===== src/rtl/if_id_pipeline_register.sv =====
// IF/ID pipeline register: captures PC+4 and the fetched instruction, holds on a
// hazard stall, squashes to NOP bubbles after a redirect, and counts stall/flush events.
module if_id_pipeline_register #(
   parameter int FLUSH_CYCLES = 1,
   parameter int CNT_W        = 16
) (
   input  logic             Clk,
   input  logic             Rst,
   input  logic [31:0]      PCAdder_in,
   input  logic [31:0]      Instruction_in,
   input  logic             Stall,
   input  logic             Flush,
   output logic [31:0]      PCAdder_out,
   output logic [31:0]      Instruction_out,
   output logic             Valid_out,
   output logic             PCWrite_out,
   output logic [CNT_W-1:0] StallCount_out,
   output logic [CNT_W-1:0] FlushCount_out,
   output logic [1:0]       State_out
);

   typedef enum logic [1:0] {
      RUN    = 2'd0,
      HOLD   = 2'd1,
      SQUASH = 2'd2
   } state_t;

   localparam logic [1:0]       SQ_INIT = 2'(FLUSH_CYCLES - 1);
   localparam logic [CNT_W-1:0] CNT_ONE = CNT_W'(1);

   generate
      if (FLUSH_CYCLES < 1 || FLUSH_CYCLES > 4) begin : g_bad_cfg
         $error("if_id_pipeline_register: FLUSH_CYCLES=%0d outside 1..4", FLUSH_CYCLES);
      end
   endgenerate

   state_t     state;
   state_t     state_next;
   logic [1:0] sq_cnt;
   logic       do_bubble;
   logic       do_hold;

   // Flush beats the squash countdown, which beats Stall; Rst is applied in the registers.
   assign do_bubble = Flush | (state == SQUASH);
   assign do_hold   = ~do_bubble & Stall;

   always_ff @(posedge Clk) begin
      if (Rst) begin
         state <= RUN;
      end else begin
         state <= state_next;
      end
   end

   // sq_cnt holds the bubbles still owed after the current one; leave SQUASH on the last.
   always_comb begin
      state_next = state;
      if (Flush) begin
         state_next = (FLUSH_CYCLES > 1) ? SQUASH : RUN;
      end else if (state == SQUASH) begin
         state_next = (sq_cnt <= 2'd1) ? RUN : SQUASH;
      end else if (Stall) begin
         state_next = HOLD;
      end else begin
         state_next = RUN;
      end
   end

   always_comb begin
      PCWrite_out = Rst | ~(Stall & ~Flush & (state != SQUASH));
      State_out   = state;
   end

   always_ff @(posedge Clk) begin
      if (Rst) begin
         sq_cnt <= 2'd0;
      end else if (Flush) begin
         sq_cnt <= SQ_INIT;
      end else if (state == SQUASH && sq_cnt != 2'd0) begin
         sq_cnt <= sq_cnt - 2'd1;
      end
   end

   always_ff @(posedge Clk) begin
      if (Rst) begin
         PCAdder_out     <= 32'h0000_0000;
         Instruction_out <= 32'h0000_0000;
         Valid_out       <= 1'b0;
      end else if (do_bubble) begin
         PCAdder_out     <= PCAdder_in;
         Instruction_out <= 32'h0000_0000;
         Valid_out       <= 1'b0;
      end else if (!do_hold) begin
         PCAdder_out     <= PCAdder_in;
         Instruction_out <= Instruction_in;
         Valid_out       <= 1'b1;
      end
   end

   always_ff @(posedge Clk) begin
      if (Rst) begin
         StallCount_out <= '0;
         FlushCount_out <= '0;
      end else begin
         if (do_hold && StallCount_out != '1) begin
            StallCount_out <= StallCount_out + CNT_ONE;
         end
         if (Flush && FlushCount_out != '1) begin
            FlushCount_out <= FlushCount_out + CNT_ONE;
         end
      end
   end

endmodule


===== config.mk =====
export PLATFORM = ihp-sg13g2
export DESIGN_NAME = if_id_pipeline_register
export DESIGN_NICKNAME = d
export VERILOG_FILES = /design/src/rtl/if_id_pipeline_register.sv
export SDC_FILE = /design/constraint.sdc
export NUM_CORES = 1
export LEC_CHECK = 0
export BUFFER_PORTS_ARGS = -buffer_cell sg13g2_buf_2
export CAP_MARGIN = 20
export CORE_UTILIZATION = 50
export CTS_CLUSTER_SIZE = 6
export DETAILED_ROUTE_END_ITERATION = 8
export PLACE_DENSITY = 0.79
export SETUP_SLACK_MARGIN = 0.05
export SKIP_LAST_GASP = 1
export SLEW_MARGIN = 20
export SYNTH_ARGS = -nofsm -noshare
export SYNTH_HDL_FRONTEND = slang
export SYNTH_SLANG_ARGS = --single-unit

===== constraint.sdc =====
create_clock -name Clk -period 2.7 [get_ports Clk]
set_input_delay 0.135 -clock Clk [delete_from_list [all_inputs] [get_ports Clk]]
set_output_delay 0.135 -clock Clk [all_outputs]
set_load 0.005 [all_outputs]

===== ihp-sg13g2_excerpts/config.mk =====
# From ihp-sg13g2/config.mk (excerpt)
# A value set with ?= is a default, which the design's own settings replace.
export DONT_USE_CELLS += \
sg13g2_lgcp_1 \
sg13g2_sighold \
sg13g2_slgcp_1 \
sg13g2_dfrbp_2
export MIN_ROUTING_LAYER    ?= Metal2
export MAX_ROUTING_LAYER    ?= Metal5

===== ihp-sg13g2_excerpts/tech.lef =====
# From ihp-sg13g2/lef/sg13g2_tech.lef (excerpt)
LAYER Metal1
  TYPE ROUTING ;
  DIRECTION HORIZONTAL ;
  PITCH 0.42 ;
  WIDTH 0.16 ;
END Metal1
LAYER Metal2
  TYPE ROUTING ;
  DIRECTION VERTICAL ;
  PITCH 0.48 ;
  WIDTH 0.20 ;
END Metal2
LAYER Metal3
  TYPE ROUTING ;
  DIRECTION HORIZONTAL ;
  PITCH 0.42 ;
  WIDTH 0.20 ;
END Metal3
LAYER Metal4
  TYPE ROUTING ;
  DIRECTION VERTICAL ;
  PITCH 0.48 ;
  WIDTH 0.20 ;
END Metal4
LAYER Metal5
  TYPE ROUTING ;
  DIRECTION HORIZONTAL ;
  PITCH 0.42 ;
  WIDTH 0.20 ;
END Metal5
# From ihp-sg13g2/lef/sg13g2_stdcell.lef (excerpt)
SITE CoreSite
  CLASS CORE ;
  SIZE 0.48 BY 3.78 ;
END CoreSite

===== ihp-sg13g2_excerpts/setRC.tcl =====
# From ihp-sg13g2/setRC.tcl (excerpt)
# Resistance in kohm and capacitance in pF, per um of wire. Final timing uses extracted values instead.
set_layer_rc -layer Metal2 -resistance 2.53519E-03 -capacitance 1.69121E-04
set_layer_rc -layer Metal3 -resistance 1.54329E-03 -capacitance 1.82832E-04
set_layer_rc -layer Metal4 -resistance 6.31424E-04 -capacitance 1.66454E-04
set_layer_rc -layer Metal5 -resistance 6.84051E-04 -capacitance 8.57431E-05
set_wire_rc -signal -resistance 2.07259E-03 -capacitance 1.73072E-04
set_wire_rc -clock -resistance 2.48603E-03 -capacitance 1.44812E-04

===== ihp-sg13g2_excerpts/cells.lib =====
/* Excerpt of the cell library that the flow read, with its values unchanged. It holds, for a
   selection of cell families, the type with the most instances after synthesis of the first run. It
   also covers part of the worst setup path after layout of the first run. Delay tables are given
   for some arcs of that path, cut to the rows and columns near its slews and loads. Further tables
   are examples, with their first few index points only. Everything else is left out. */
/* ihp-sg13g2/lib/sg13g2_stdcell_typ_1p20V_25C.lib */
library (sg13g2_stdcell_typ_1p20V_25C) {
  delay_model : table_lookup;
  capacitive_load_unit (1,pf);
  leakage_power_unit : "1pW";
  time_unit : "1ns";
  voltage_unit : "1V";
  input_threshold_pct_fall : 50;
  input_threshold_pct_rise : 50;
  nom_temperature : 25;
  nom_voltage : 1.2;
  output_threshold_pct_fall : 50;
  output_threshold_pct_rise : 50;
  slew_lower_threshold_pct_fall : 20;
  slew_lower_threshold_pct_rise : 20;
  slew_upper_threshold_pct_fall : 80;
  slew_upper_threshold_pct_rise : 80;
  operating_conditions (sg13g2_stdcell_typ_1p20V_25C) {
    process : 1;
    temperature : 25;
    voltage : 1.2;
  }
  power_lut_template (POWER_7x7ds1) {
    variable_1 : input_transition_time;
    variable_2 : total_output_net_capacitance;
  }
  lu_table_template (TIMING_DELAY_7x7ds1) {
    variable_1 : input_net_transition;
    variable_2 : total_output_net_capacitance;
  }
  power_lut_template (passive_POWER_7x1ds1) {
    variable_1 : input_transition_time;
  }
  cell (sg13g2_a21oi_1) {
    area : 9.072;
    cell_leakage_power : 114.477;
    pin (Y) {
      direction : "output";
      function : "!((A1*A2)+B1)";
      max_capacitance : 0.3;
      timing () {
        related_pin : "A1";
        timing_sense : negative_unate;
        timing_type : combinational;
        cell_fall (TIMING_DELAY_7x7ds1) {
          index_1 ("0.0966, 0.174");
          index_2 ("0.001, 0.0234, 0.039");
          values ( \
            "0.0686326, 0.176287, 0.240891", \
            "0.0868663, 0.213236, 0.281434" \
          );
        }
      }
    }
    pin (A1) {
      direction : "input";
      capacitance : 0.00301392;
      rise_capacitance : 0.00298592;
      fall_capacitance : 0.00304192;
    }
    pin (A2) {
      direction : "input";
      capacitance : 0.00304949;
      rise_capacitance : 0.00309582;
      fall_capacitance : 0.00300316;
    }
    pin (B1) {
      direction : "input";
      capacitance : 0.00287829;
      rise_capacitance : 0.0029488;
      fall_capacitance : 0.00280779;
    }
  }
  cell (sg13g2_buf_1) {
    area : 7.2576;
    pin (X) {
      direction : "output";
      function : "A";
      max_capacitance : 0.3;
      timing () {
        related_pin : "A";
        timing_sense : positive_unate;
        timing_type : combinational;
        cell_rise (TIMING_DELAY_7x7ds1) {
          index_1 ("0.3294, 0.6408");
          index_2 ("0.0234, 0.039");
          values ( \
            "0.202704, 0.246186", \
            "0.249008, 0.292117" \
          );
        }
      }
    }
    pin (A) {
      direction : "input";
      capacitance : 0.00226339;
      rise_capacitance : 0.00229273;
      fall_capacitance : 0.00223405;
    }
  }
  cell (sg13g2_dfrbpq_1) {
    area : 48.9888;
    cell_leakage_power : 510.516;
    pin (Q) {
      direction : "output";
      function : "IQ";
      max_capacitance : 0.3;
    }
    pin (CLK) {
      direction : "input";
      capacitance : 0.00276968;
      rise_capacitance : 0.00296935;
      fall_capacitance : 0.00253673;
      internal_power () {
        rise_power (passive_POWER_7x1ds1) {
          index_1 ("0.0186, 0.0966");
          values ( \
            "0.0110468, 0.0106605" \
          );
        }
      }
    }
    pin (D) {
      direction : "input";
      capacitance : 0.00141962;
      rise_capacitance : 0.00140953;
      fall_capacitance : 0.00142972;
    }
    pin (RESET_B) {
      direction : "input";
      capacitance : 0.00508666;
      rise_capacitance : 0.00509659;
      fall_capacitance : 0.00507838;
    }
    ff (IQ,IQN) {
      clear : "RESET_B'";
      clocked_on : "CLK";
      next_state : "D";
    }
  }
  cell (sg13g2_inv_1) {
    area : 5.4432;
    cell_leakage_power : 63.0032;
    pin (Y) {
      direction : "output";
      function : "!(A)";
      max_capacitance : 0.3;
    }
    pin (A) {
      direction : "input";
      capacitance : 0.00286745;
      rise_capacitance : 0.0029192;
      fall_capacitance : 0.00281571;
    }
  }
  cell (sg13g2_nand2_1) {
    area : 7.2576;
    cell_leakage_power : 81.2456;
    pin (Y) {
      direction : "output";
      function : "!(A*B)";
      max_capacitance : 0.3;
      internal_power () {
        related_pin : "B";
        rise_power (POWER_7x7ds1) {
          index_1 ("0.0186, 0.0966, 0.174");
          index_2 ("0.001, 0.0234");
          values ( \
            "0.00191815, 0.00206323", \
            "0.00176814, 0.00192937", \
            "0.00188254, 0.00186873" \
          );
        }
      }
    }
    pin (A) {
      direction : "input";
      capacitance : 0.00288593;
      rise_capacitance : 0.00292764;
      fall_capacitance : 0.00284422;
    }
    pin (B) {
      direction : "input";
      capacitance : 0.00297812;
      rise_capacitance : 0.00309603;
      fall_capacitance : 0.0028602;
    }
  }
  cell (sg13g2_nand4_1) {
    area : 10.8864;
    pin (Y) {
      direction : "output";
      function : "!(A*B*C*D)";
      max_capacitance : 0.3;
      timing () {
        related_pin : "A";
        timing_sense : negative_unate;
        timing_type : combinational;
        cell_fall (TIMING_DELAY_7x7ds1) {
          index_1 ("0.0186, 0.0966, 0.174");
          index_2 ("0.0234, 0.039, 0.0648");
          values ( \
            "0.23621, 0.358715, 0.560983", \
            "0.269501, 0.392465, 0.595222", \
            "0.302745, 0.426483, 0.629321" \
          );
        }
      }
    }
    pin (A) {
      direction : "input";
      capacitance : 0.00287103;
      rise_capacitance : 0.00290247;
      fall_capacitance : 0.00283958;
    }
    pin (B) {
      direction : "input";
      capacitance : 0.00301034;
      rise_capacitance : 0.00310698;
      fall_capacitance : 0.00291369;
    }
    pin (C) {
      direction : "input";
      capacitance : 0.00302907;
      rise_capacitance : 0.00313842;
      fall_capacitance : 0.00291972;
    }
    pin (D) {
      direction : "input";
      capacitance : 0.00299934;
      rise_capacitance : 0.00312127;
      fall_capacitance : 0.00287742;
    }
  }
  cell (sg13g2_nor2_1) {
    area : 7.2576;
    cell_leakage_power : 82.9235;
    pin (Y) {
      direction : "output";
      function : "!(A+B)";
      max_capacitance : 0.3;
    }
    pin (A) {
      direction : "input";
      capacitance : 0.00304068;
      rise_capacitance : 0.00301218;
      fall_capacitance : 0.00306918;
    }
    pin (B) {
      direction : "input";
      capacitance : 0.00291906;
      rise_capacitance : 0.00299277;
      fall_capacitance : 0.00284534;
    }
  }
  cell (sg13g2_nor4_2) {
    area : 21.7728;
    pin (Y) {
      direction : "output";
      function : "!(A+B+C+D)";
      max_capacitance : 0.6;
      timing () {
        related_pin : "B";
        timing_sense : negative_unate;
        timing_type : combinational;
        cell_rise (TIMING_DELAY_7x7ds1) {
          index_1 ("0.174, 0.3294, 0.6408");
          index_2 ("0.001, 0.0468");
          values ( \
            "0.148284, 0.429142", \
            "0.171035, 0.469407", \
            "0.198486, 0.541047" \
          );
        }
      }
    }
    pin (A) {
      direction : "input";
      capacitance : 0.00575888;
      rise_capacitance : 0.00569235;
      fall_capacitance : 0.0058254;
    }
    pin (B) {
      direction : "input";
      capacitance : 0.00571716;
      rise_capacitance : 0.00569981;
      fall_capacitance : 0.0057345;
    }
    pin (C) {
      direction : "input";
      capacitance : 0.00567206;
      rise_capacitance : 0.00570015;
      fall_capacitance : 0.00564397;
    }
    pin (D) {
      direction : "input";
      capacitance : 0.00553397;
      rise_capacitance : 0.00571868;
      fall_capacitance : 0.00534926;
    }
  }
}

=== Word-level counts from Yosys, hierarchy flattened ===
Cells that the tools add are included.

* Register bits: 101
* Output and inout bits: 100
* Word-level logic and storage cells: 35

* Add/sub/neg operators: 3
* Magnitude comparators: 1
* Equal/unequal tests: 5
* Multiplexer cells: 5
* Bitwise logic cells: 8
* Reduce and logical (&&, ||, !) cells: 6

{| class="wikitable"
|+ Operators with widths
! kind !! number
|-
| two-way mux 32 bit || 2
|-
| adder 16 x 1 -> 16 bit, second input constant || 2
|-
| inequality test 16 bit, second input constant || 2
|-
| two-way mux 2 bit || 2
|-
| inequality test 2 bit, second input constant || 2
|-
| OR reduction 2 bit || 2
|-
| bitwise AND 1 bit || 3
|-
| logical AND 1 bit || 3
|-
| inverter 1 bit || 3
|-
| equality test 2 bit, second input constant || 1
|-
| <= comparator 2 x 1 -> 1 bit, second input constant || 1
|-
| OR 1 bit || 2
|-
| nonzero test 2 bit || 1
|-
| subtractor 2 x 1 -> 2 bit, second input constant || 1
|-
| two-way mux 1 bit || 1
|}

=== Longest topological paths before layout ===
Gate-level depths: netlist of the first run.

* Depth in word-level cells: 6
* Mapped depth: 7
* Mapped depth without buffers: 5

=== Least setup slack after synthesis of the first run ===
OpenSTA, ideal clock, no wires.

* Path type: register to register
* From: reg FlushCount_out[0]
* To: reg FlushCount_out[12]
* Data arrival time: 0.958 ns
* Data required time: 2.578 ns
* Path slack: 1.620 ns
* Cell stages (with the launch flop): 7
* Path buffers: 2
* Clock period less this slack: 1.080 ns
* Cells stage by stage: dfrbpq_1 buf_4 and4_1 buf_8 nand2_2 nor4_1 mux2_1

* Cells in the longest elaborated chain, start to end: 2
* Elaborated cells on any way between the ends: 3
* Classes of those cells: add/sub (1); eq/ne (1); reduce/logical (1)

{| class="wikitable"
|+ Ends and longest elaborated chain
! item !! line !! source
|-
| start, declared || 18 || <nowiki>output logic [CNT_W-1:0] FlushCount_out,</nowiki>
|-
| start signal, assigned || 109 || <nowiki>FlushCount_out <= FlushCount_out + CNT_ONE;</nowiki>
|-
| parallel branches: the longest is 2 deep, another holds adder 16 x 1 -> 16 bit || - ||
|}

Several ways; the timed one is not identified.
A chain may end at the register's enable or synchronous reset.

=== Final worst setup path of the first run ===
* From: reg FlushCount_out[7]
* To: reg FlushCount_out[5]

* Cells in the longest elaborated chain, start to end: 2

{| class="wikitable"
|+ Ends and longest elaborated chain
! item !! line !! source
|-
| inequality test 16 bit || 108 || <nowiki>if (Flush && FlushCount_out != '1) begin</nowiki>
|-
| logical AND 1 bit || 108 ||
|}

Every way passes these cells.

=== The excerpt's cells in the synthesized netlist of the first run ===
{| class="wikitable"
|+ Cells by type
! library cell !! number !! total area (um^2)
|-
| nand2_1 || 111 || 805.6
|-
| dfrbpq_1 || 101 || 4,947.9
|-
| a21oi_1 || 56 || 508.0
|-
| inv_1 || 44 || 239.5
|-
| nor2_1 || 21 || 152.4
|-
| buf_1 || 14 || 101.6
|-
| nand4_1 || 10 || 108.9
|-
| nor4_2 || 3 || 65.3
|-
| other types (25) || 145 || 1,678.9
|-
| total || 505 || 8,608.1
|}

=== Cell delays on the worst setup path of the routed design of the first run ===
Loads are pin plus wire capacitance. Wire resistance can move a delay away from a plain table lookup.

* Path type: register to register
* Launch clock arrival: 0.3359 ns

{| class="wikitable"
|+ Arc by arc
! library cell !! pins !! edge in and out !! input wire delay (ns) !! input slew (ns) !! load capacitance (pF) !! cell delay (ns) !! arrival at the output (ns)
|-
| dfrbpq_1 || CLK to Q || rise to rise || 0.0000 || 0.0364 || 0.0235 || 0.2303 || 0.5662
|-
| nand4_1 || A to Y || rise to fall || 0.0003 || 0.1012 || 0.0297 || 0.3211 || 0.8876
|-
| nor4_2 || B to Y || fall to rise || 0.0006 || 0.3463 || 0.0379 || 0.4143 || 1.3025
|-
| buf_1 || A to X || rise to rise || 0.0004 || 0.3786 || 0.0340 || 0.2394 || 1.5423
|-
| a21oi_1 || A1 to Y || rise to fall || 0.0003 || 0.1458 || 0.0068 || 0.1111 || 1.6537
|-
| nor3_2 || B to Y || fall to rise || 0.0000 || 0.0772 || 0.0028 || 0.0912 || 1.7450
|}

* Data arrival time: 1.7450 ns
* Data required time: 2.9128 ns
* Path slack: 1.1678 ns

==> impl_metrics.prom, run 1 <==
# TYPE chip_impl_metric gauge
chip_impl_metric{name="p_per_area",unit="nW/µm²"} 260
chip_impl_metric{name="post_synth_mux_area_share",unit="%"} 2.32
chip_impl_metric{name="maximum_fanout_count_along_the_critical_path",unit=""} 8
chip_impl_metric{name="post_drt_wl_per_cell",unit="µm"} 23.1
chip_impl_metric{name="detail_route.wirelength",unit="mm"} 20.0
chip_impl_metric{name="part_of_the_total_power_dissipated_in_the_clock_network",unit="%"} 25.8
chip_impl_metric{name="horizontal_die_dimension",unit="µm"} 166
chip_impl_metric{name="timing.final.ws_setup",unit="ns"} 1.17
chip_impl_metric{name="grt_first_pass_wirelength",unit="mm"} 31.3
chip_impl_metric{name="whs",unit="ns"} 0.0730
chip_impl_info{name="main_combinational_cell_family_by_area_after_synthesis",value="simple AND/OR/NAND/NOR gates"} 1
chip_impl_metric{name="cap_viol_max_count",unit=""} 0
chip_impl_info{name="run_status",value="complete, but fails checks"} 1
chip_impl_metric{name="ys_types",unit=""} 33
chip_impl_metric{name="worst-endpoint-required",unit="ns"} 2.91
chip_impl_metric{name="starting_utilization_of_the_core_area",unit="%"} 51.3
chip_impl_metric{name="seqPwrFrac",unit="%"} 66.2
chip_impl_info{name="hold_path_class",value="input pin to register"} 1
chip_impl_metric{name="crit_arrival",unit="ns"} 1.74
chip_impl_info{name="cts_tree",value="done"} 1
chip_impl_metric{name="number_of_antenna_violations_at_the_first_check_in_global_routing",unit=""} 0
chip_impl_metric{name="finalCriticalPeriod",unit="ns"} 1.53
chip_impl_metric{name="max_freq",unit="GHz"} 0.653
chip_impl_info{name="capturing_element_type_of_the_critical_path",value="register"} 1
chip_impl_metric{name="synth_top_cell_area_share",unit="%"} 57.5
chip_impl_metric{name="ctsHtreeMaxLevel",unit=""} 4
chip_impl_metric{name="n_tap_cell",unit=""} 0
chip_impl_info{name="synth_flop_cell",value="sg13g2_dfrbpq_1"} 1
chip_impl_info{name="cts.root.buffer_cell",value="sg13g2_buf_4"} 1
chip_impl_metric{name="synth_xor_xnor_area_share",unit="%"} 0
chip_impl_info{name="netlist.top_cell.by_area",value="sg13g2_dfrbpq_1"} 1
chip_impl_metric{name="combinationalPowerShare",unit="%"} 8.0
chip_impl_metric{name="core_area",unit="µm²"} 16800
chip_impl_metric{name="first_global_vias",unit=""} 4666
chip_impl_metric{name="max_slew_margin",unit="%"} 84.9
chip_impl_metric{name="clock-skew-final",unit="ns"} 0.00881
chip_impl_info{name="start_kind",value="register"} 1
chip_impl_metric{name="tritoncts.num_buffers",unit=""} 17
chip_impl_metric{name="dpl_cell_area",unit="µm²"} 10800
chip_impl_metric{name="yosys.area_share.simple",unit="%"} 21.5
chip_impl_metric{name="cts_max_path_buffers",unit=""} 2
chip_impl_metric{name="design.die.area",unit="µm²"} 27600
chip_impl_metric{name="final_antenna_net_count",unit=""} 0
chip_impl_metric{name="synth_compound_area_share",unit="%"} 11.6
chip_impl_metric{name="final_layout_size_suffix_gt1_share",unit="%"} 23.0
chip_impl_metric{name="drcViolationCount",unit=""} 0
chip_impl_metric{name="yosys_register_bits",unit=""} 101
chip_impl_metric{name="y_dimension_of_the_die",unit="µm"} 166
chip_impl_metric{name="timing.final.max_slew_violations",unit=""} 0
chip_impl_metric{name="finalNetCount",unit=""} 927
chip_impl_metric{name="report.final.hold_viol_count",unit=""} 0
chip_impl_metric{name="route.vias.total",unit=""} 4542
chip_impl_metric{name="pre_cts_ws",unit="ns"} 1.20
chip_impl_info{name="failed_checks",value="max-fanout violations"} 1
chip_impl_metric{name="globalRouteOverflowTotal",unit=""} 0
chip_impl_info{name="mostFrequentLayoutCells",value="sg13g2_buf_2 (168), sg13g2_nand2_1 (111), sg13g2_dfrbpq_1 (101), sg13g2_tiehi (101), sg13g2_dlygate4sd3_1 (65)"} 1
chip_impl_metric{name="p_leak",unit="nW"} 373
chip_impl_metric{name="clock_slew_at_reported_path_ffs",unit="ns"} 0.04
chip_impl_info{name="ys_top_cells_by_area",value="sg13g2_dfrbpq_1 (57%), sg13g2_nand2_1 (9.4%), sg13g2_a21oi_1 (5.9%), sg13g2_a22oi_1 (4.0%), sg13g2_inv_1 (2.8%)"} 1
chip_impl_metric{name="synth.avg_cell_area",unit="µm²"} 17.0
chip_impl_metric{name="number_of_buffers_inserted_by_port_buffering",unit=""} 167
chip_impl_metric{name="ctsResizeCount",unit=""} 0
chip_impl_metric{name="layout.cell_area.non_filler",unit="µm²"} 12300
chip_impl_metric{name="avgViaCountPerCell",unit=""} 5.23
chip_impl_metric{name="gr-usage-all-layers",unit="%"} 9.75
chip_impl_metric{name="gpl.final_weighted_congestion",unit=""} 0.574
chip_impl_metric{name="internal_power",unit="mW"} 2.68
chip_impl_metric{name="vdd.ir_drop.worst",unit="V"} 0.00407
chip_impl_metric{name="worst_slew_pin_slew",unit="ns"} 0.379
chip_impl_metric{name="timing.final.crit_share",unit="%"} 56.7
chip_impl_metric{name="synth.yosys.seq_area_share",unit="%"} 57.5
chip_impl_info{name="final_common_cell",value="sg13g2_buf_2"} 1
chip_impl_metric{name="fin_total_pwr",unit="mW"} 3.19
chip_impl_metric{name="net-switching-power",unit="mW"} 0.508
chip_impl_metric{name="netSwitchingFraction",unit="%"} 15.9
chip_impl_metric{name="ys_warn_count",unit=""} 1
chip_impl_metric{name="clk_latency",unit="ns"} 0.34
chip_impl_metric{name="setup_total_negative_slack",unit="ns"} 0
chip_impl_metric{name="netlist_area",unit="µm²"} 8610
chip_impl_info{name="unrepaired_setup_endpoints_after_global_routing",value="false"} 1
chip_impl_metric{name="max_fanout_violation_count",unit=""} 1
chip_impl_metric{name="detailedPlacementHpwl",unit="mm"} 14.9
chip_impl_metric{name="ioPinCount",unit=""} 168
chip_impl_metric{name="areaGrowthSynthToFinish",unit="%"} 42.6
chip_impl_metric{name="grt_start_max_net_pins",unit=""} 17
chip_impl_metric{name="cts.sinks",unit=""} 101
chip_impl_metric{name="rows",unit=""} 34
chip_impl_metric{name="drt_iter0_markers",unit=""} 229
chip_impl_metric{name="detail_route.first_pass.iterations",unit=""} 5
chip_impl_info{name="crit_type",value="register to register"} 1
chip_impl_metric{name="setup_viol_count_final",unit=""} 0
chip_impl_metric{name="reg2reg_slack",unit="ns"} 1.17
chip_impl_metric{name="synth_cells",unit=""} 505
chip_impl_metric{name="num_antenna_cells",unit=""} 0
-- sequential cells by signal, summed over array words and instances (netlist names) --
signal,flops
Valid_out,1
StallCount_out,16
FlushCount_out,16
State_out,2
PCAdder_out,32
sq_cnt,2
Instruction_out,32
-- timing repair --
action                                 in CTS  in global routing
setup buffers                               0                  0
endpoints found under the hold margin      65                  0
hold buffers                               65                  0
-- metrics by stage --
step                      cells  utilization, %
after floorplan             605               -
after global placement      775            64.1
after detailed placement    775            64.1
after CTS                   868            73.2
after global routing        868            73.2
final                       868            73.2
-- routing by layer --
metal	wire, µm	track usage, %
Metal2	10600	25.1
Metal3	8830	14.9
Metal5	8	0
Metal4	575	0.180
-- synthesized netlist by cell type, types with 2 or more instances --
cell type and count:
sg13g2_o21ai_1 9, sg13g2_buf_2 14, sg13g2_nor2_1 21, sg13g2_and4_1 7, sg13g2_nand2_1 111, sg13g2_a21oi_2 3
sg13g2_nand4_1 10, sg13g2_buf_8 4, sg13g2_nor3_2 4, sg13g2_nor4_2 3, sg13g2_buf_1 14, sg13g2_a22oi_1 32
sg13g2_nand3_1 8, sg13g2_buf_4 3, sg13g2_nor3_1 13, sg13g2_a21oi_1 56, sg13g2_dfrbpq_1 101, sg13g2_inv_1 44
sg13g2_nor2b_1 14, sg13g2_and3_1 2, sg13g2_nand2b_1 2, sg13g2_nor4_1 9, sg13g2_mux2_1 11
-- worst max-delay path: stages (launching register included) --
cell,delay [ns]
sg13g2_dfrbpq_1,0.23
sg13g2_nand4_1,0.32
sg13g2_nor4_2,0.41
sg13g2_buf_1,0.24
sg13g2_a21oi_1,0.11
sg13g2_nor3_2,0.09
-- power by group through the flow --
stage | Clock, mW | Combinational, mW | Sequential (mW)
6_report | 0.825 | 0.255 | 2.11
5_1_grt | 0.895 | 0.281 | 2.11
4_1_cts | 0.848 | 0.249 | 2.11
3_5_place_dp | 0 | 0.191 | 2.13
3_3_place_gp | 0 | 0.185 | 2.13
2_1_floorplan | 0 | 0.0893 | 2.13
-- kinds of logic (layout without fill, tap and decap cells) --
family	after synthesis	count (layout)
other	1	101
DFF	101	101
muxes	11	11
buffers and inverters	79	342
AOI/OAI and AO/OA	101	101
and+or+nand+nor	212	212
-- path summary, 6_finish.rpt --
kind	startpoint	endpoint	cells after the start
min	Rst	FlushCount_out[9]	3
max	FlushCount_out[7]	FlushCount_out[5]	5
max reg2reg	FlushCount_out[7]	FlushCount_out[5]	5
min reg2reg	Instruction_out[17]	Instruction_out[17]	2
-- final cells by class --
class / instances / area, µm²
clock buffers: 17 / 392
clock inverters: 11 / 59.9
fillers: 722 / 4510
inverters: 44 / 240
multi-input cells: 324 / 3050
flip-flops and latches: 101 / 4950
tie cells: 101 / 733
repair buffers: 270 / 2850
No activity file was read; power rests on OpenSTA's default activity.
==> run 2, diff against run 1 <==
==> constraint.sdc (replaced) <==
create_clock -name Clk -period 1.55 [get_ports Clk]
set_input_delay 0.0775 -clock Clk [delete_from_list [all_inputs] [get_ports Clk]]
set_output_delay 0.0775 -clock Clk [all_outputs]
set_load 0.005 [all_outputs]
==> impl_metrics.prom, run 2 (synthesis results as in run 1) <==
# TYPE chip_impl_metric gauge
chip_impl_info{name="failed_checks",value="max-fanout violations"} 1
chip_impl_metric{name="clock-skew-final",unit="ns"} 0.00569
chip_impl_metric{name="rows",unit=""} 34
chip_impl_metric{name="crit_arrival",unit="ns"} 1.27
chip_impl_metric{name="p_leak",unit="nW"} 362
chip_impl_metric{name="n_tap_cell",unit=""} 0
chip_impl_metric{name="areaGrowthSynthToFinish",unit="%"} 44.2
chip_impl_metric{name="vdd.ir_drop.worst",unit="V"} 0.00939
chip_impl_metric{name="max_freq",unit="GHz"} 0.744
chip_impl_metric{name="timing.final.max_slew_violations",unit=""} 0
chip_impl_metric{name="route.vias.total",unit=""} 4630
chip_impl_metric{name="worst_slew_pin_slew",unit="ns"} 0.292
chip_impl_info{name="hold_path_class",value="input pin to register"} 1
chip_impl_info{name="cts.root.buffer_cell",value="sg13g2_buf_4"} 1
chip_impl_metric{name="report.final.hold_viol_count",unit=""} 0
chip_impl_metric{name="drcViolationCount",unit=""} 0
chip_impl_metric{name="avgViaCountPerCell",unit=""} 5.24
chip_impl_metric{name="num_antenna_cells",unit=""} 0
chip_impl_metric{name="finalNetCount",unit=""} 942
chip_impl_metric{name="number_of_buffers_inserted_by_port_buffering",unit=""} 167
chip_impl_metric{name="detail_route.wirelength",unit="mm"} 20.9
chip_impl_metric{name="max_fanout_violation_count",unit=""} 1
chip_impl_metric{name="cts.sinks",unit=""} 101
chip_impl_metric{name="final_layout_size_suffix_gt1_share",unit="%"} 23.0
chip_impl_info{name="capturing_element_type_of_the_critical_path",value="primary output"} 1
chip_impl_metric{name="timing.final.crit_share",unit="%"} 86.7
chip_impl_metric{name="post-route-util",unit="%"} 74.0
chip_impl_metric{name="number_of_antenna_violations_at_the_first_check_in_global_routing",unit=""} 0
chip_impl_metric{name="starting_utilization_of_the_core_area",unit="%"} 51.3
chip_impl_metric{name="nFillCells",unit=""} 742
chip_impl_metric{name="p_per_area",unit="nW/µm²"} 449
chip_impl_metric{name="dpl_cell_area",unit="µm²"} 10800
chip_impl_metric{name="maximum_fanout_count_along_the_critical_path",unit=""} 8
chip_impl_info{name="unrepaired_setup_endpoints_after_global_routing",value="false"} 1
chip_impl_metric{name="worst-endpoint-required",unit="ns"} 1.47
chip_impl_metric{name="y_dimension_of_the_die",unit="µm"} 166
chip_impl_metric{name="final_antenna_net_count",unit=""} 0
chip_impl_metric{name="tritoncts.num_buffers",unit=""} 17
chip_impl_info{name="mostFrequentLayoutCells",value="sg13g2_buf_2 (169), sg13g2_nand2_1 (111), sg13g2_dfrbpq_1 (101), sg13g2_tiehi (101), sg13g2_dlygate4sd3_1 (67)"} 1
chip_impl_metric{name="horizontal_die_dimension",unit="µm"} 166
chip_impl_metric{name="design.die.area",unit="µm²"} 27600
chip_impl_metric{name="ioPinCount",unit=""} 168
chip_impl_metric{name="post_drt_wl_per_cell",unit="µm"} 23.6
chip_impl_metric{name="setup_viol_count_final",unit=""} 0
chip_impl_metric{name="whs",unit="ns"} 0.290
chip_impl_metric{name="layout.cell_area.non_filler",unit="µm²"} 12400
chip_impl_metric{name="core_area",unit="µm²"} 16800
chip_impl_metric{name="max_slew_margin",unit="%"} 88.3
chip_impl_metric{name="gr-usage-all-layers",unit="%"} 10.2
chip_impl_metric{name="cap_viol_max_count",unit=""} 0
chip_impl_metric{name="drt_iter0_markers",unit=""} 217
chip_impl_info{name="cts_tree",value="done"} 1
chip_impl_metric{name="finalCriticalPeriod",unit="ns"} 1.34
chip_impl_metric{name="clock_slew_at_reported_path_ffs",unit="ns"} 0.04
chip_impl_info{name="start_kind",value="register"} 1
chip_impl_info{name="final_common_cell",value="sg13g2_buf_2"} 1
chip_impl_info{name="biggestRegsByFlops",value="Instruction_out (32), PCAdder_out (32)"} 1
chip_impl_metric{name="gpl.final_weighted_congestion",unit=""} 0.576
chip_impl_metric{name="setup_total_negative_slack",unit="ns"} 0
chip_impl_metric{name="first_global_vias",unit=""} 4752
chip_impl_metric{name="clk_latency",unit="ns"} 0.34
chip_impl_metric{name="detail_route.first_pass.iterations",unit=""} 4
chip_impl_metric{name="grt_start_max_net_pins",unit=""} 17
chip_impl_metric{name="globalRouteOverflowTotal",unit=""} 0
chip_impl_info{name="run_status",value="complete, but fails checks"} 1
chip_impl_metric{name="ctsHtreeMaxLevel",unit=""} 4
chip_impl_metric{name="cts_max_path_buffers",unit=""} 2
chip_impl_metric{name="detailedPlacementHpwl",unit="mm"} 15.3
chip_impl_info{name="crit_type",value="register to primary output"} 1
chip_impl_metric{name="grt_first_pass_wirelength",unit="mm"} 32.6
-- run 2: through the flow --
| step | setup slack (ns) | power (mW) | std cells |
|---|---|---|---|
| 5_1_grt | 0.0700 | 5.76 | 883 |
| 3_5_place_dp | 0.211 | 4.05 | 785 |
| 6_report | 0.206 | 5.58 | 883 |
| 2_1_floorplan | 0.470 | 3.86 | 605 |
| 4_1_cts | 0.0913 | 5.61 | 880 |
| 3_3_place_gp | 0.355 | 4.04 | 785 |
-- run 2: layer usage --
layer | track usage, % | wire length, µm | vias up
Metal1 | - | - | 2432
Metal2 | 27.2 | 11400 | 2072
Metal3 | 15.1 | 8920 | 126
Metal4 | 0.0655 | 538 | 0
Metal5 | 0 | 0 | -
-- run 2: final cells by class --
type | count | area (µm²) | area share [%]
Sequential cell | 101 | 4950 | 39.9
Multi-Input combinational cell | 324 | 3050 | 24.6
Timing Repair Buffer | 285 | 2990 | 24.1
Tie cell | 101 | 733 | 5.91
Clock buffer | 17 | 392 | 3.16
Inverter | 44 | 241 | 1.94
Clock inverter | 11 | 59.9 | 0.482
-- run 2: timing repair --
item	in CTS	in global routing
endpoints found under the hold margin	68	0
hold buffers	67	0
gates resized for setup	1	1
pin swaps	0	1
setup buffers	0	3
endpoints found under the setup margin	1	7
-- run 2: where the power goes --
group	total (mW)	internal, mW	switching [mW]
Clock	1.44	0.800	0.641
Combinational	0.458	0.242	0.216
Sequential	3.68	3.64	0.0396
-- run 2: critical path, stage by stage, from the launching register on --
cell	delay (ns)
sg13g2_dfrbpq_1	0.19
sg13g2_nand2b_1	0.08
sg13g2_buf_1	0.15
sg13g2_and3_1	0.17
sg13g2_inv_2	0.10
sg13g2_buf_2	0.14
sg13g2_buf_2	0.09
-- run 2: worst paths after layout --
| path | startpoint | endpoint | slack (ns) | cells past startpoint |
|---|---|---|---|---|
| max | State_out[0] | PCWrite_out | 0.21 | 6 |
| min | PCAdder_in[16] | PCAdder_out[16] | 0.29 | 4 |
| max reg2reg | StallCount_out[6] | StallCount_out[4] | 0.32 | 6 |
| min reg2reg | Instruction_out[29] | Instruction_out[29] | 0.29 | 2 |
==> run 3, diff against run 2 <==
--- a/config.mk
+++ b/config.mk
@@ -11,6 +11,7 @@
 export CTS_CLUSTER_SIZE = 6
 export DETAILED_ROUTE_END_ITERATION = 8
 export PLACE_DENSITY = 0.79
+export REMOVE_ABC_BUFFERS = 1
 export SETUP_SLACK_MARGIN = 0.05
 export SKIP_LAST_GASP = 1
 export SLEW_MARGIN = 20
==> impl_metrics.prom, run 3 (synthesis results as in run 1) <==
# TYPE chip_impl_metric gauge
chip_impl_metric{name="finalCriticalPeriod",unit="ns"} 1.36
chip_impl_metric{name="num_antenna_cells",unit=""} 0
chip_impl_info{name="start_kind",value="register"} 1
chip_impl_metric{name="dpl_cell_area",unit="µm²"} 10800
chip_impl_metric{name="cap_viol_max_count",unit=""} 0
chip_impl_metric{name="clock_slew_at_reported_path_ffs",unit="ns"} 0.04
chip_impl_metric{name="detailedPlacementHpwl",unit="mm"} 15.6
chip_impl_metric{name="tritoncts.num_buffers",unit=""} 17
chip_impl_metric{name="final_antenna_net_count",unit=""} 0
chip_impl_metric{name="setup_viol_count_final",unit=""} 0
chip_impl_info{name="failed_checks",value="max-fanout violations"} 1
chip_impl_metric{name="globalRouteOverflowTotal",unit=""} 0
chip_impl_info{name="unrepaired_setup_endpoints_after_global_routing",value="false"} 1
chip_impl_metric{name="grt_first_pass_wirelength",unit="mm"} 33.8
chip_impl_info{name="r2r_end",value="StallCount_out[1]"} 1
chip_impl_info{name="cpLargestDelayFamily",value="buffers and inverters"} 1
chip_impl_info{name="mostFrequentLayoutCells",value="sg13g2_buf_2 (171), sg13g2_nand2_1 (111), sg13g2_dfrbpq_1 (101), sg13g2_tiehi (101), sg13g2_dlygate4sd3_1 (66)"} 1
chip_impl_metric{name="gr-usage-all-layers",unit="%"} 10.7
chip_impl_metric{name="grt_start_max_net_pins",unit=""} 17
chip_impl_metric{name="finalNetCount",unit=""} 934
chip_impl_metric{name="gpl.final_weighted_congestion",unit=""} 0.577
chip_impl_metric{name="crit_arrival",unit="ns"} 1.29
chip_impl_info{name="crit_path_frequent_cell",value="sg13g2_buf_2"} 1
chip_impl_metric{name="max_fanout_violation_count",unit=""} 1
chip_impl_metric{name="clk_latency",unit="ns"} 0.33
chip_impl_metric{name="layout.cell_area.non_filler",unit="µm²"} 12300
chip_impl_info{name="min_from",value="Flush"} 1
chip_impl_metric{name="r2r_cells",unit=""} 5
chip_impl_metric{name="number_of_buffers_inserted_by_port_buffering",unit=""} 167
chip_impl_metric{name="post_drt_wl_per_cell",unit="µm"} 25.2
chip_impl_metric{name="reg2reg_slack",unit="ns"} 0.30
chip_impl_metric{name="ioPinCount",unit=""} 168
chip_impl_info{name="run_status",value="complete, but fails checks"} 1
chip_impl_metric{name="n_tap_cell",unit=""} 0
chip_impl_metric{name="timing.final.max_slew_violations",unit=""} 0
chip_impl_info{name="r2r_start",value="StallCount_out[7]"} 1
chip_impl_info{name="cts.root.buffer_cell",value="sg13g2_buf_4"} 1
chip_impl_metric{name="max_freq",unit="GHz"} 0.733
chip_impl_metric{name="critical-path-max-stage-delay",unit="ns"} 0.19
chip_impl_metric{name="setup_total_negative_slack",unit="ns"} 0
chip_impl_info{name="worst_hold_path.endpoint",value="sq_cnt[0]"} 1
chip_impl_metric{name="drt_iter0_markers",unit=""} 273
chip_impl_info{name="crit_type",value="register to primary output"} 1
chip_impl_metric{name="worst-path-buf-inv",unit=""} 5
chip_impl_metric{name="rows",unit=""} 34
chip_impl_metric{name="worst-endpoint-required",unit="ns"} 1.47
chip_impl_metric{name="areaGrowthSynthToFinish",unit="%"} 43.4
chip_impl_metric{name="y_dimension_of_the_die",unit="µm"} 166
chip_impl_metric{name="horizontal_die_dimension",unit="µm"} 166
chip_impl_metric{name="p_leak",unit="nW"} 371
chip_impl_info{name="hold_path_class",value="input pin to register"} 1
chip_impl_info{name="biggestRegsByFlops",value="Instruction_out (32), PCAdder_out (32)"} 1
chip_impl_metric{name="detail_route.first_pass.iterations",unit=""} 4
chip_impl_info{name="final_common_cell",value="sg13g2_buf_2"} 1
chip_impl_metric{name="core_area",unit="µm²"} 16800
chip_impl_metric{name="first_global_vias",unit=""} 4824
chip_impl_metric{name="starting_utilization_of_the_core_area",unit="%"} 51.3
chip_impl_metric{name="worst_slew_pin_slew",unit="ns"} 0.335
chip_impl_info{name="capturing_element_type_of_the_critical_path",value="primary output"} 1
chip_impl_metric{name="timing.final.crit_share",unit="%"} 88.0
chip_impl_metric{name="holdPathStages",unit=""} 4
chip_impl_metric{name="route.vias.total",unit=""} 4832
chip_impl_metric{name="nFillCells",unit=""} 712
chip_impl_metric{name="final_layout_size_suffix_gt1_share",unit="%"} 23.3
chip_impl_metric{name="avgViaCountPerCell",unit=""} 5.52
chip_impl_info{name="cell_with_the_largest_stage_delay_on_the_worst_path",value="sg13g2_dfrbpq_1"} 1
chip_impl_metric{name="detail_route.wirelength",unit="mm"} 22.0
chip_impl_metric{name="max_slew_margin",unit="%"} 86.6
chip_impl_metric{name="drcViolationCount",unit=""} 0
chip_impl_info{name="series_of_cell_instances_along_the_critical_path",value="nand2b_1 -> buf_2 -> and3_1 -> inv_2 -> buf_1 -> buf_2 -> buf_2"} 1
chip_impl_metric{name="cts.sinks",unit=""} 101
chip_impl_metric{name="fin_total_pwr",unit="mW"} 5.60
chip_impl_info{name="cts_tree",value="done"} 1
chip_impl_metric{name="cts_max_path_buffers",unit=""} 2
chip_impl_metric{name="clock-skew-final",unit="ns"} 0.00362
chip_impl_metric{name="ctsHtreeMaxLevel",unit=""} 4
chip_impl_metric{name="p_per_area",unit="nW/µm²"} 454
chip_impl_metric{name="design.die.area",unit="µm²"} 27600
chip_impl_metric{name="number_of_antenna_violations_at_the_first_check_in_global_routing",unit=""} 0
chip_impl_metric{name="vdd.ir_drop.worst",unit="V"} 0.00637
chip_impl_metric{name="maximum_fanout_count_along_the_critical_path",unit=""} 8
chip_impl_metric{name="report.final.hold_viol_count",unit=""} 0
## run 3: cell count changes in the layout (fill, tap and decap cells not counted)
cell / previous run / this run
sg13g2_buf_2: 169 / 171
sg13g2_dlygate4sd3_1: 67 / 66
sg13g2_buf_1: 48 / 40
sg13g2_buf_4: 2 / 1
## run 3: what timing repair did
item | CTS | global route
endpoints found under the setup margin | 1 | 1
resized for setup | 1 | 2
hold buffers | 66 | 0
cloned | 0 | 0
setup buffers | 0 | 0
endpoints found under the hold margin | 68 | 0
## run 3: how the worst max path moves through the flow
| stage | slack, ns | start | endpoint | depth (start not counted) |
|---|---|---|---|---|
| after global routing | 0.07 | State_out[1] | PCWrite_out | 7 |
| after floorplan | 0.07 | State_out[1] | StallCount_out[11] | 4 |
| after global placement | 0.39 | StallCount_out[7] | StallCount_out[3] | 5 |
| after CTS | 0.09 | State_out[0] | PCWrite_out | 7 |
| after detailed placement | 0.33 | Flush | Instruction_out[22] | 7 |
| final | 0.19 | State_out[0] | PCWrite_out | 7 |
## run 3: per-stage QoR
stage	hold slack (ns)	worst slack [ns]	utilization [%]	cells
floorplan	0.130	0.0717	-	570
global placement	0.250	0.391	64.4	781
detailed placement	0.253	0.334	64.4	781
CTS	0.00351	0.0875	73.5	875
global route	0.00501	0.0680	73.6	875
finish	0.0219	0.186	73.6	875
## run 3: metal layers
| metal | part of all wire, % | GRT usage, % | wire length, µm |
|---|---|---|---|
| Metal2 | 55 | 29.2 | 12200 |
| Metal3 | 39 | 14.4 | 8670 |
| Metal4 | 5.1 | 0.982 | 1130 |
| Metal5 | 0 | 0 | 0 |
## run 3: cell type report
class	instances	area, µm²	area share [%]
Clock buffer	17	392	3.18
Timing Repair Buffer	277	2920	23.7
Clock inverter	11	59.9	0.485
Multi-Input combinational cell	324	3050	24.7
Tie cell	101	733	5.94
Inverter	44	241	1.96
Sequential cell	101	4950	40.1
## run 3: worst min-delay path, cell delays in order
cell and delay, ns:
sg13g2_buf_2 0.10, sg13g2_inv_1 0.07, sg13g2_nand2_1 0.04, sg13g2_a21oi_1 0.03
## run 3: power by group
| part | internal, mW | switching, mW |
|---|---|---|
| combinational | 0.238 | 0.226 |
| clock | 0.800 | 0.657 |
| sequential | 3.64 | 0.0419 |
| total | 4.68 | 0.925 |
